$ cat src/rtl/cpu_clock_ctrl_pkg.sv
// Shared types and constants for the CPU clock-enable sequencer.
package cpu_clock_ctrl_pkg;

    typedef enum logic [1:0] {
        IDLE   = 2'd0,
        RUN    = 2'd1,
        STEP   = 2'd2,
        HALTED = 2'd3
    } state_t;

    localparam int unsigned DEFAULT_DIV = 250000;

endpackage

$ cat src/rtl/ce_rate_counter.sv
// Divisor register and rate counter; match is high when the count reaches the divisor.
module ce_rate_counter #(
    parameter int unsigned DIV_WIDTH   = 20,
    parameter int unsigned DEFAULT_DIV = 250000
) (
    input  logic                 clk,
    input  logic                 reset,
    input  logic                 enable,
    input  logic                 clear,
    input  logic                 load,
    input  logic [DIV_WIDTH-1:0] value,
    output logic                 match
);

    logic [DIV_WIDTH-1:0] div_reg;
    logic [DIV_WIDTH-1:0] count;

    assign match = (count == div_reg);

    // A divisor load restarts the count so the new rate applies from the load edge.
    always_ff @(posedge clk) begin
        if (reset) begin
            count   <= '0;
            div_reg <= DIV_WIDTH'(DEFAULT_DIV);
        end else if (load) begin
            div_reg <= value;
            count   <= '0;
        end else if (clear) begin
            count <= '0;
        end else if (enable) begin
            count <= match ? '0 : count + DIV_WIDTH'(1);
        end
    end

endmodule

$ cat src/rtl/cpu_clock_ctrl.sv
// Clock-enable sequencer: stop, free-run at a divided rate, single-step and halt for the core.
module cpu_clock_ctrl #(
    parameter int unsigned DIV_WIDTH   = 20,
    parameter int unsigned DEFAULT_DIV = cpu_clock_ctrl_pkg::DEFAULT_DIV
) (
    input  logic                 clk,
    input  logic                 reset,
    input  logic                 run_req,
    input  logic                 step_req,
    input  logic                 halt,
    input  logic                 resume,
    input  logic                 div_load,
    input  logic [DIV_WIDTH-1:0] div_value,
    output logic                 cpu_ce,
    output logic [31:0]          ce_count,
    output logic [1:0]           state
);

    import cpu_clock_ctrl_pkg::*;

    state_t cur_state;
    state_t next_state;
    logic   ce_next;
    logic   cnt_en;
    logic   cnt_clr;
    logic   match;

    ce_rate_counter #(
        .DIV_WIDTH   (DIV_WIDTH),
        .DEFAULT_DIV (DEFAULT_DIV)
    ) u_rate (
        .clk    (clk),
        .reset  (reset),
        .enable (cnt_en),
        .clear  (cnt_clr),
        .load   (div_load),
        .value  (div_value),
        .match  (match)
    );

    always_ff @(posedge clk) begin
        if (reset) begin
            cur_state <= IDLE;
            cpu_ce    <= 1'b0;
            ce_count  <= '0;
        end else begin
            cur_state <= next_state;
            cpu_ce    <= ce_next;
            if (ce_next) begin
                ce_count <= ce_count + 32'd1;
            end
        end
    end

    always_comb begin
        next_state = cur_state;
        ce_next    = 1'b0;
        cnt_en     = 1'b0;
        cnt_clr    = 1'b0;
        unique case (cur_state)
            IDLE: begin
                if (halt) begin
                    next_state = HALTED;
                end else if (run_req) begin
                    next_state = RUN;
                    cnt_clr    = 1'b1;
                end else if (step_req) begin
                    next_state = STEP;
                    ce_next    = 1'b1;
                end
            end
            RUN: begin
                // Halt suppresses a coincident match; a divisor load also wins over the match.
                if (halt) begin
                    next_state = HALTED;
                    cnt_clr    = 1'b1;
                end else if (!run_req) begin
                    next_state = IDLE;
                end else begin
                    cnt_en  = 1'b1;
                    ce_next = match && !div_load;
                end
            end
            STEP: begin
                next_state = IDLE;
            end
            HALTED: begin
                if (resume && !halt) begin
                    next_state = IDLE;
                end
            end
            default: next_state = IDLE;
        endcase
    end

    assign state = cur_state;

endmodule
$ cat config.mk
export PLATFORM = asap7
export DESIGN_NAME = cpu_clock_ctrl
export DESIGN_NICKNAME = d
export VERILOG_FILES = /design/src/rtl/cpu_clock_ctrl_pkg.sv /design/src/rtl/ce_rate_counter.sv /design/src/rtl/cpu_clock_ctrl.sv
export SDC_FILE = /design/constraint.sdc
export NUM_CORES = 1
export LEC_CHECK = 0
export BUFFER_PORTS_ARGS = -buffer_cell BUFx2_ASAP7_75t_R
export CORE_MARGIN = 1.5
export CORE_UTILIZATION = 60
export CORNER = BC
export DETAILED_ROUTE_END_ITERATION = 12
export PLACE_DENSITY_LB_ADDON = 0.25
export SYNTH_ARGS = -nofsm -noshare
export SYNTH_HDL_FRONTEND = slang
export SYNTH_SLANG_ARGS = --single-unit
$ cat constraint.sdc
# times in ps, capacitances in fF
create_clock -name clk -period 719 [get_ports clk]
set_clock_uncertainty 10 [all_clocks]
set_input_delay 107.85 -clock clk [delete_from_list [all_inputs] [get_ports clk]]
set_output_delay 107.85 -clock clk [all_outputs]
set_load 5 [all_outputs]
==> reports/results.tsv, run 1 <==
stage	metric	value	unit
clocking	clk_pin_slew	30	ps
worst_setup_path	ff2ff_setup_slack	431	ps
worst_hold_path	worst_hold_path_type	reg -> reg	
grt	wire_length_of_the_first_global_routing_pass	1700	µm
worst_setup_path	path_delay_family	buffers and inverters	
place	post-dp-hpwl	738	µm
logic_synthesis	yosys.area_share.xor_xnor	0.0869	
place	io_buffer_count	61	
sta	slew-limit-headroom	0.461	
worst_hold_path	timing.hold.worst_endpoint	ce_count[26]	
worst_setup_path	worst_r2r_path_depth	6	
sta	setup_total_negative_slack	0	ps
routing	first_iter_violations	103	
finish	final_cell_count_no_fill	551	
worst_setup_path	number_of_buffers_and_inverters_on_the_critical_path	2	
grt	grtUsageTotal	0.0793	
place	place.gp.congestion	0.515	
worst_setup_path	cell_by_cell_trace_of_the_critical_path	BUFx2 > INVx1 > AND4x1 > AND3x1	
worst_setup_path	worst_setup_path_start_kind	primary input	
routing	remaining_drc_errors	0	
status	run_status	complete, no violations	
worst_hold_path	min-delay-start	ce_count[26]	
clocking	postCtsResizedCells	0	
pwr	power.density_cell_area	4940	nW/µm²
sta	clock.fmax	2900	MHz
die	core_area	90.3	µm²
logic_synthesis	largest_family_of_logic_cells_by_synthesized_area	simple AND/OR/NAND/NOR gates	
clocking	postCtsHoldBufs	0	
sta	post-route-min-period	345	ps
pwr	ir_worst_vdd	2.19	mV
sta	tightest_slew	172	ps
clocking	tritoncts	done	
routing	drt_pre_antenna_iters	3	
sta	post-route-period-util	0.480	
finish	commonest_cells_after_routing_fill_and_taps_aside	DFFHQNx1_ASAP7_75t_R, BUFx2_ASAP7_75t_R, INVx1_ASAP7_75t_R	
sta	grt_setup_unrepaired	no	
logic_synthesis	synth-seq-cells	75	
finish	layout.cells.most_common	DFFHQNx1_ASAP7_75t_R	
clocking	clockRootBuffer	BUFx2_ASAP7_75t_R	
worst_setup_path	timing.setup.critical_path_class	in -> reg	
clocking	worst_skew_pair.late_latency	48	ps
sta	final_hold_viol_count	0	
finish	layout-area-overhead-vs-synth	12.4	%
routing	wl_per_cell	1.86	µm
clocking	cts_setup_buffers	0	
finish	antenna-diode-count	0	
clocking	cts_htree_levels	3	
die	num_io_pins	62	
pwr	total_leakage_power	38.7	nW
worst_setup_path	cp_data_required_time	745	ps
logic_synthesis	yosys_warnings	1	
worst_setup_path	critical_path.max_fanout	33	
logic_synthesis	syn_area_per_cell	0.130	µm²
grt	grt_pass1_vias	3750	
logic_synthesis	synth_adder_area_share	0	
die	die_h	12.6	µm
worst_setup_path	critPathLaunch	reset	
logic_synthesis	synthDistinctLibCells	28	
grt	grt_max_degree	49	
routing	final_antenna_net_count	0	
worst_setup_path	data_arrival_time_of_the_critical_path	371	ps
logic_synthesis	synthSimpleGateAreaFrac	0.297	
worst_hold_path	min_delay_path_depth	1	
sta	finalSetupViolations	0	
logic_synthesis	postSynthCellCount	425	
routing	viasPerCell	7.11	
routing	wl	1030	µm
finish	flip_flop_count_of_the_largest_register_after_layout	32	
worst_setup_path	reg2reg_from	ce_count[4]	
grt	grt_remaining_overflow	0	
place	dpl.cell_count	536	
routing	via_count	3920	
worst_setup_path	worst_path_max_delay_cell	INVx1_ASAP7_75t_R	
logic_synthesis	syn-cell-area	55.4	µm²
run	cap_violations	0	
clocking	clock_tree.buffer_depth	2	
logic_synthesis	yosysSeqAreaShare	0.395	
logic_synthesis	synth-compound-area-share	0.156	
die	floorplan.initialDensity	0.613	
worst_setup_path	worstSetupEndpointType	flip-flop	
die	die-area	159	µm²
worst_setup_path	worst_reg2reg_path_endpoint	ce_count[27]	
die	fp-row-count	35	
logic_synthesis	synth_fp_nets	452	
finish	post_route_cells_drive_above_1_share	0.345	
sta	maxSlewViolCount	0	
clocking	sink_count	75	
die	chipWidth	12.6	µm
sta	post-route-worst-setup-slack	374	ps
clocking	cts_made_buffers	9	
worst_setup_path	critical_path.max_stage_delay	99	ps
place	place_ws	326	ps
finish	nets	504	
==> report_power, final <==
group          internal [mW]  switching (mW)  total, mW  leakage, nW
Combinational         0.0145          0.0144     0.0289         25.2
Clock                 0.0587          0.0563      0.115         1.49
Sequential             0.160         0.00331      0.163         12.1
Total                  0.233          0.0740      0.307         38.7
==> area by class of cell <==
type                            instances  area, µm²
Inverter                               44       1.94
Fill cell                             479       28.1
Multi-Input combinational cell        284       29.9
Clock buffer                           13       1.68
Sequential cell                        75       21.9
Timing Repair Buffer                   63       4.62
Clock inverter                          2      0.146
Tap cell                               70       2.04
==> Yosys cell counts <==
cell | count | area (µm²)
BUFx3_ASAP7_75t_R | 1 | 0.0875
BUFx2_ASAP7_75t_R | 21 | 1.53
NOR3x1_ASAP7_75t_R | 1 | 0.160
OA21x2_ASAP7_75t_R | 6 | 0.612
AND3x1_ASAP7_75t_R | 25 | 2.19
OR2x2_ASAP7_75t_R | 18 | 1.57
OAI21x1_ASAP7_75t_R | 21 | 2.45
AND4x1_ASAP7_75t_R | 9 | 0.919
AOI21x1_ASAP7_75t_R | 10 | 1.17
INVx2_ASAP7_75t_R | 1 | 0.0583
NOR2x1_ASAP7_75t_R | 10 | 0.875
AND2x2_ASAP7_75t_R | 14 | 1.22
AO21x1_ASAP7_75t_R | 17 | 1.49
OR5x1_ASAP7_75t_R | 12 | 1.40
INVx1_ASAP7_75t_R | 43 | 1.88
OR3x1_ASAP7_75t_R | 37 | 3.24
AOI221x1_ASAP7_75t_R | 1 | 0.204
AO31x2_ASAP7_75t_R | 1 | 0.233
OR4x1_ASAP7_75t_R | 19 | 1.94
XNOR2x2_ASAP7_75t_R | 21 | 3.37
AOI211x1_ASAP7_75t_R | 3 | 0.525
AO32x1_ASAP7_75t_R | 1 | 0.117
NAND2x1_ASAP7_75t_R | 30 | 2.62
OA211x2_ASAP7_75t_R | 16 | 1.87
XOR2x2_ASAP7_75t_R | 9 | 1.44
DFFHQNx1_ASAP7_75t_R | 75 | 21.9
AND5x1_ASAP7_75t_R | 1 | 0.117
OR3x2_ASAP7_75t_R | 2 | 0.204
==> per-layer routing <==
layer | GRT usage | part of all wire | vias up | wire [µm]
M1 | - | - | 1575 | -
M2 | 0.165 | 0.36 | 2086 | 374
M3 | 0.164 | 0.51 | 208 | 519
M4 | 0.0263 | 0.087 | 51 | 89
M5 | 0.0303 | 0.043 | 0 | 44
M6 | 0 | 0 | 0 | 0
M7 | 0 | 0 | - | 0
==> per-stage QoR <==
stage	utilization	area, µm²	hold WS (ps)	total power, mW
2_1_floorplan	-	55.4	30.7	0.193
3_3_place_gp	0.669	60.4	32.9	0.198
3_5_place_dp	0.669	60.4	33.5	0.198
4_1_cts	0.689	62.2	34.5	0.308
5_1_grt	0.689	62.2	36.8	0.314
6_report	0.689	62.2	34.9	0.307
==> logic make-up (layout without fill, tap and decap cells) <==
logic type / count (synthesis) / after routing
xor gates and xnor gates: 30 / 30
AOI/OAI and AO/OA: 76 / 76
DFF: 75 / 75
and+or+nand+nor: 178 / 178
buffers and inverters: 66 / 122
==> how the worst max path moves through the flow <==
| stage | to | slack (ps) | depth (start not counted) |
|---|---|---|---|
| global placement | u_rate.count[9] | 334 | 4 |
| CTS | u_rate.count[9] | 380 | 4 |
| finish | u_rate.count[9] | 374 | 4 |
| floorplan | u_rate.count[14] | 418 | 7 |
| global route | u_rate.count[9] | 368 | 4 |
| detailed placement | u_rate.count[9] | 326 | 4 |
Note: power is estimated with default switching activity, not from simulation.
==> run 2: changes to the inputs <==
ABC_AREA = 1   (was not set)
clock period = 345 ps   (was 719 ps; I/O delays follow)
==> run 2 against run 1 <==
Net effect: core utilization shrank 1.4 points; sequential share of layout area shrank 9.1 points; cell count grew 32%; global-route usage grew 0.28 points; setup slack lost 280 ps; sequential cell count is the same; synthesized cell count grew 37%; power grew 130%; register-to-register slack lost 340 ps.
==> reports/results.tsv, run 2 <==
stage	metric	value	unit	change
sta	maxSlewViolCount	0		unchanged
pwr	p_total	0.717	mW	+130%
clocking	clockRootBuffer	BUFx4_ASAP7_75t_R		
worst_setup_path	path_depth	8		+4
finish	layout-area-overhead-vs-synth	10.3	%	
grt	wire_length_of_the_first_global_routing_pass	2220	µm	+30%
routing	drt_pre_antenna_iters	3		unchanged
die	die_h	14.3	µm	+13%
worst_setup_path	worstSetupEndpointType	flip-flop		
sta	setup_total_negative_slack	0	ps	unchanged
sta	grt_setup_unrepaired	no		
clocking	postCtsHoldBufs	0		unchanged
die	fp-row-count	41		+17%
logic_synthesis	synth_adder_area_share	0		unchanged
routing	first_iter_violations	102		-0.97%
die	core_area	124	µm²	+38%
worst_setup_path	cell_by_cell_trace_of_the_critical_path	XOR2x2 > NOR2x2 > NAND2x2 > NOR2x2 > NAND3x1 > BUFx6f > NAND3x1 > AOI21x1		
logic_synthesis	largest_family_of_logic_cells_by_synthesized_area	simple AND/OR/NAND/NOR gates		
clocking	tritoncts	done		
clocking	cts_htree_levels	3		unchanged
pwr	power.density_cell_area	8550	nW/µm²	+73%
grt	grt_remaining_overflow	0		unchanged
routing	final_antenna_net_count	0		unchanged
worst_setup_path	critical_path.max_fanout	13		-61%
finish	flip_flop_count_of_the_largest_register_after_layout	32		unchanged
pwr	ir_worst_vdd	6.85	mV	+210%
worst_setup_path	data_arrival_time_of_the_critical_path	280	ps	-91 ps
clocking	sink_count	75		unchanged
worst_setup_path	cp-endpoint	ce_count[23]		
place	place.gp.congestion	0.504		-2.2%
place	post-dp-hpwl	1060	µm	+43%
clocking	cts_setup_buffers	0		unchanged
status	run_status	complete, no violations		
place	io_buffer_count	61		unchanged
routing	via_count	4760		+21%
place	dpl.cell_count	712		+33%
grt	grtUsageTotal	0.0821		+0.00281
worst_setup_path	path_delay_family	simple AND/OR/NAND/NOR gates		
die	die-area	203	µm²	+28%
sta	final_hold_viol_count	0		unchanged
clocking	clk_pin_slew	19	ps	-10 ps
logic_synthesis	yosys.area_share.xor_xnor	0.145		+0.0579
sta	clock.fmax	3920	MHz	
worst_setup_path	ff2ff_setup_slack	90	ps	-341 ps
worst_setup_path	critical_path.max_stage_delay	55	ps	-44 ps
die	floorplan.initialDensity	0.612		-0.000926
finish	commonest_cells_after_routing_fill_and_taps_aside	NOR2x1_ASAP7_75t_R, DFFHQNx1_ASAP7_75t_R, INVx1_ASAP7_75t_R		
run	cap_violations	0		unchanged
worst_setup_path	worst_setup_path_start_kind	flip-flop		
routing	remaining_drc_errors	0		unchanged
finish	nets	668		+33%
logic_synthesis	postSynthCellCount	582		+37%
clocking	postCtsResizedCells	0		unchanged
logic_synthesis	syn_area_per_cell	0.131	µm²	+0.37%
pwr	total_leakage_power	51.2	nW	+32%
logic_synthesis	yosys_warnings	1		unchanged
logic_synthesis	post-synth-top-count-cell	NOR2x1_ASAP7_75t_R		
routing	wl_per_cell	1.80	µm	-3.3%
clocking	worst_skew_pair.late_latency	49	ps	about the same
grt	grt_pass1_vias	4696		+25%
worst_hold_path	worst_hold_path_type	in -> reg		
place	post_dp_cell_area	81.9	µm²	+36%
clocking	clock_tree.buffer_depth	2		unchanged
logic_synthesis	syn-cell-area	76.1	µm²	+37%
logic_synthesis	async_reset_ff_frac	0		unchanged
worst_setup_path	cp_data_required_time	370	ps	-375 ps
grt	grt_max_degree	27		-45%
worst_setup_path	worst_path_max_delay_cell	DFFHQNx1_ASAP7_75t_R		
logic_synthesis	yosysSeqAreaShare	0.287		-0.108
finish	final_cell_count_no_fill	728		+32%
worst_setup_path	worst_r2r_path_depth	8		+2
sta	tightest_slew	129	ps	-43.3 ps
logic_synthesis	synthDistinctLibCells	31		+11%
worst_setup_path	number_of_buffers_and_inverters_on_the_critical_path	1		-1
logic_synthesis	synth_fp_nets	609		+35%
worst_setup_path	reg2reg_from	u_rate.count[4]		
sta	finalSetupViolations	0		unchanged
worst_setup_path	timing.setup.critical_path_class	reg -> reg		
logic_synthesis	top_cell_type_by_total_area_after_synthesis	DFFHQNx1_ASAP7_75t_R		
worst_setup_path	worst_reg2reg_path_endpoint	ce_count[23]		
logic_synthesis	yosys-top-cells-count	NOR2x1_ASAP7_75t_R, DFFHQNx1_ASAP7_75t_R, INVx1_ASAP7_75t_R, XOR2x2_ASAP7_75t_R, NAND2x1_ASAP7_75t_R		
die	num_io_pins	62		unchanged
clocking	cts_made_buffers	9		unchanged
logic_synthesis	synth-compound-area-share	0.152		-0.00488
sta	slew-limit-headroom	0.597		+0.135
sta	post-route-period-util	0.739		
logic_synthesis	synth-seq-cells	75		unchanged
routing	wl	1310	µm	+28%
finish	final_area	83.9	µm²	+35%
finish	layout.cells.most_common	NOR2x1_ASAP7_75t_R		
worst_setup_path	critPathLaunch	u_rate.count[4]		
die	chipWidth	14.3	µm	+13%
finish	post_route_cells_drive_above_1_share	0.324		-0.0216
logic_synthesis	synth_top_area_share	0.287		-0.108
finish	antenna-diode-count	0		unchanged
routing	viasPerCell	6.54		-8.1%
logic_synthesis	top_post_synthesis_cells_by_area	DFFHQNx1_ASAP7_75t_R, XOR2x2_ASAP7_75t_R, NOR2x1_ASAP7_75t_R, NAND3x1_ASAP7_75t_R, OAI21x1_ASAP7_75t_R		
sta	post-route-min-period	255	ps	
logic_synthesis	synthSimpleGateAreaFrac	0.350		+0.0523
logic_synthesis	synth_ff_type	DFFHQNx1_ASAP7_75t_R		
sta	fin_worst_hold_slack	4.70	ps	-30.2 ps
-- run 2: changes by cell type in the layout (fill, tap and decap cells not counted), moves of 20 or more --
| cell | before | now |
|---|---|---|
| NOR2x1_ASAP7_75t_R | 10 | 85 |
| XOR2x2_ASAP7_75t_R | 9 | 52 |
| OR3x1_ASAP7_75t_R | 37 | 0 |
| NAND3x1_ASAP7_75t_R | 0 | 30 |
| AOI21x1_ASAP7_75t_R | 10 | 35 |
| INVx1_ASAP7_75t_R | 43 | 68 |
| NAND2x1_ASAP7_75t_R | 30 | 51 |
| OAI21x1_ASAP7_75t_R | 21 | 41 |
-- run 2: report_power, final --
group | leakage [nW] | switching (mW) | internal [mW]
Sequential | 12.1 | 0.0117 | 0.339
Combinational | 37.4 | 0.0633 | 0.0447
Clock | 1.67 | 0.127 | 0.131
Total | 51.2 | 0.202 | 0.515
-- run 2: worst reg2reg max path: cells and delay by family (launching register included) --
| family | cells | stage delay, ps |
|---|---|---|
| xor+xnor | 1 | 35 |
| compound gates | 1 | 10 |
| simple gates | 5 | 100 |
| buf+inv | 1 | 32 |
| flops | 1 | 55 |
-- run 2: cells by family after synthesis --
kind of cell              count (synthesis)
AOI/OAI and AO/OA                       100
xor gates and xnor gates                 68
buffers and inverters                    93
DFF                                      75
and+or+nand+nor                         246
-- run 2: through the flow --
stage,worst slack [ps],util
3_5_place_dp,86.6,0.659
6_report,90.2,0.675
2_1_floorplan,120,-
3_3_place_gp,91.2,0.659
4_1_cts,89.9,0.675
5_1_grt,82.2,0.675
-- run 2: how the worst min path moves through the flow --
stage | from | end | slack [ps] | cells after the start
global placement | u_rate.div_reg[7] | u_rate.div_reg[7] | 27 | 1
finish | div_value[7] | u_rate.div_reg[7] | 5 | 3
global route | div_value[4] | u_rate.div_reg[4] | 2 | 3
floorplan | u_rate.div_reg[4] | u_rate.div_reg[4] | 26 | 1
CTS | div_value[4] | u_rate.div_reg[4] | 3 | 3
detailed placement | u_rate.div_reg[4] | u_rate.div_reg[4] | 27 | 1
-- run 2: layout make-up --
cell class,instances,area (µm²)
clock inverters,4,0.350
well taps,82,2.39
inverters,72,3.27
repair buffers,69,5.21
flip-flops and latches,75,21.9
clock buffers,12,1.66
multi-input cells,414,49.2
fillers,676,40.4
-- run 2: routing by layer --
metal	wire length, µm	up-vias	GRT usage	part of all wire
M7	0	-	0	0
M6	0	0	0	0
M5	37	0	0.0195	0.028
M4	88	50	0.0314	0.067
M3	699	178	0.180	0.53
M2	486	2577	0.166	0.37
M1	-	1955	-	-
==> run 3: changes to the inputs <==
CORE_UTILIZATION = 54   (was 60)
clock period = 221 ps   (was 345 ps; I/O delays follow)
==> run 3 against run 2 <==
Net effect: sequential share of layout area is 1.7 points lower; sequential cell count stayed put; cell area is 7.2% higher; setup slack worse by 84 ps; non-clock buffer count is 68 higher; via count is 5.7% higher; critical path depth is 2 higher; cell count is 9.9% higher; hold slack worse by 2.1 ps; fmax is 19% higher; critical path type unchanged.
==> reports/results.tsv, run 3 (same netlist as run 2, synthesis figures left out) <==
stage	metric	value	unit	change
status	run_status	complete, no violations		
sta	tightest_slew	88.6	ps	-40.5 ps
die	die_h	14.9	µm	+4.3%
routing	first_iter_violations	58		-43%
finish	flip_flop_count_of_the_largest_register_after_layout	32		unchanged
sta	post-route-period-util	0.971		+0.233
sta	post-route-worst-setup-slack	6.31	ps	-83.9 ps
clocking	cts_htree_levels	3		unchanged
die	chipWidth	14.9	µm	+4.3%
finish	commonest_cells_after_routing_fill_and_taps_aside	BUFx2_ASAP7_75t_R, NOR2x1_ASAP7_75t_R, DFFHQNx1_ASAP7_75t_R		
finish	layout.cells.most_common	BUFx2_ASAP7_75t_R		
sta	final_hold_viol_count	0		unchanged
die	floorplan.initialDensity	0.554		-0.0578
place	io_buffer_count	61		unchanged
place	post-dp-hpwl	1100	µm	+4.3%
finish	layout-area-overhead-vs-synth	18.2	%	
routing	wl_per_cell	1.75	µm	-2.9%
sta	clock.fmax	4660	MHz	+19%
sta	post-route-min-period	215	ps	-40.1 ps
routing	via_count	5031		+5.7%
worst_setup_path	data_arrival_time_of_the_critical_path	244	ps	-36 ps
finish	antenna-diode-count	0		unchanged
finish	post_route_cells_drive_above_1_share	0.392		+0.0686
worst_setup_path	worst_setup_path_start_kind	flip-flop		
pwr	power.density_cell_area	12200	nW/µm²	+42%
worst_setup_path	cp_data_required_time	251	ps	-120 ps
routing	remaining_drc_errors	0		unchanged
die	die-area	221	µm²	+8.7%
die	fp-row-count	43		+4.9%
clocking	worst_skew_pair.late_latency	48	ps	about the same
clocking	clock_tree.buffer_depth	2		unchanged
worst_setup_path	critical_path.max_fanout	9		-4
pwr	total_leakage_power	58.6	nW	+14%
sta	fin_worst_hold_slack	2.63	ps	-2.07 ps
sta	finalSetupViolations	0		unchanged
pwr	p_total	1.10	mW	+53%
routing	wl	1400	µm	+6.7%
die	num_io_pins	62		unchanged
sta	setup_total_negative_slack	0	ps	unchanged
grt	wire_length_of_the_first_global_routing_pass	2320	µm	+4.7%
routing	drt_pre_antenna_iters	4		+1
routing	viasPerCell	6.29		-3.8%
run	cap_violations	0		unchanged
sta	maxSlewViolCount	0		unchanged
pwr	ir_worst_vdd	5.46	mV	-20%
sta	grt_setup_unrepaired	yes		
worst_setup_path	worstSetupEndpointType	flip-flop		
grt	grt_pass1_vias	5037		+7.3%
clocking	tritoncts	done		
finish	seq_area	21.9	µm²	+0.13%
worst_setup_path	timing.setup.critical_path_class	reg -> reg		
clocking	clockRootBuffer	BUFx4_ASAP7_75t_R		
clocking	sink_count	75		unchanged
finish	nets	736		+10%
grt	grt_remaining_overflow	0		unchanged
grt	grt_max_degree	27		unchanged
grt	grtUsageTotal	0.0796		-0.00246
finish	combined_area_of_the_multi_input_logic_cells	49.3	µm²	+0.27%
die	core_area	137	µm²	+10%
sta	slew-limit-headroom	0.723		+0.126
clocking	cts_made_buffers	9		unchanged
place	place_ws	6.75	ps	-79.8 ps
place	place.gp.congestion	0.525		+4.2%
clocking	clk_pin_slew	19	ps	about the same
finish	count_of_fill_cells_added_during_filler_insertion	701		+3.7%
routing	final_antenna_net_count	0		unchanged
worst_hold_path	worst_hold_path_type	in -> reg		
==> run 3: metrics by stage <==
| step | utilization | std cells | area [µm²] |
|---|---|---|---|
| 2_1_floorplan | - | 582 | 76.1 |
| 3_3_place_gp | 0.625 | 753 | 85.8 |
| 3_5_place_dp | 0.625 | 753 | 85.8 |
| 4_1_cts | 0.653 | 798 | 89.6 |
| 5_1_grt | 0.655 | 800 | 89.9 |
| 6_report | 0.655 | 800 | 89.9 |
==> run 3: report_power, final <==
group	switching [mW]	leakage [nW]	internal, mW
clock network	0.188	1.32	0.167
logic	0.107	45.1	0.0874
registers	0.0167	12.2	0.529
total	0.312	58.6	0.783
==> run 3: area by class of cell <==
type                       instances  area share
clock buffer                      13      0.0167
clock inverter                     3     0.00243
inverter                          72      0.0363
multi-input combinational        414       0.548
sequential                        75       0.243
tap                               86      0.0279
timing repair buffer             137       0.125
==> run 3: timing repair <==
| action | 4_1_cts | 5_1_grt |
|---|---|---|
| hold buffers | 29 | 0 |
| setup buffers | 0 | 1 |
| hold endpoints to repair | 20 | 0 |
| endpoints found under the setup margin | 0 | 21 |
| gates resized for setup | 0 | 2 |
==> run 3: worst max-delay path: stages (launching register included) <==
cell and delay (ps):
DFFHQNx1_ASAP7_75t_R 48, XOR2x2_ASAP7_75t_R 30, NOR2x1_ASAP7_75t_R 12, NAND2x2_ASAP7_75t_R 11, NOR2x2_ASAP7_75t_R 11, NAND2x2_ASAP7_75t_R 13
NOR2x2_ASAP7_75t_R 14, NAND2x2_ASAP7_75t_R 13, NAND2x2_ASAP7_75t_R 10, BUFx6f_ASAP7_75t_R 21, NOR2x1_ASAP7_75t_R 10
==> run 3: worst paths after layout <==
path	slack, ps	depth (start not counted)	endpoint	start
setup / recovery	6	10	u_rate.count[11]	u_rate.div_reg[13]
hold / removal	3	4	u_rate.div_reg[4]	reset
setup reg to reg	6	10	u_rate.count[11]	u_rate.div_reg[13]
hold reg to reg	27	1	u_rate.div_reg[4]	u_rate.div_reg[4]
==> run 3: metal layers <==
layer	track usage	vias up	wire [µm]
M4	0.0179	54	83
M5	0.0286	0	48
M1	-	2093	-
M2	0.169	2692	536
M7	0	-	0
M6	0	0	0
M3	0.169	192	732
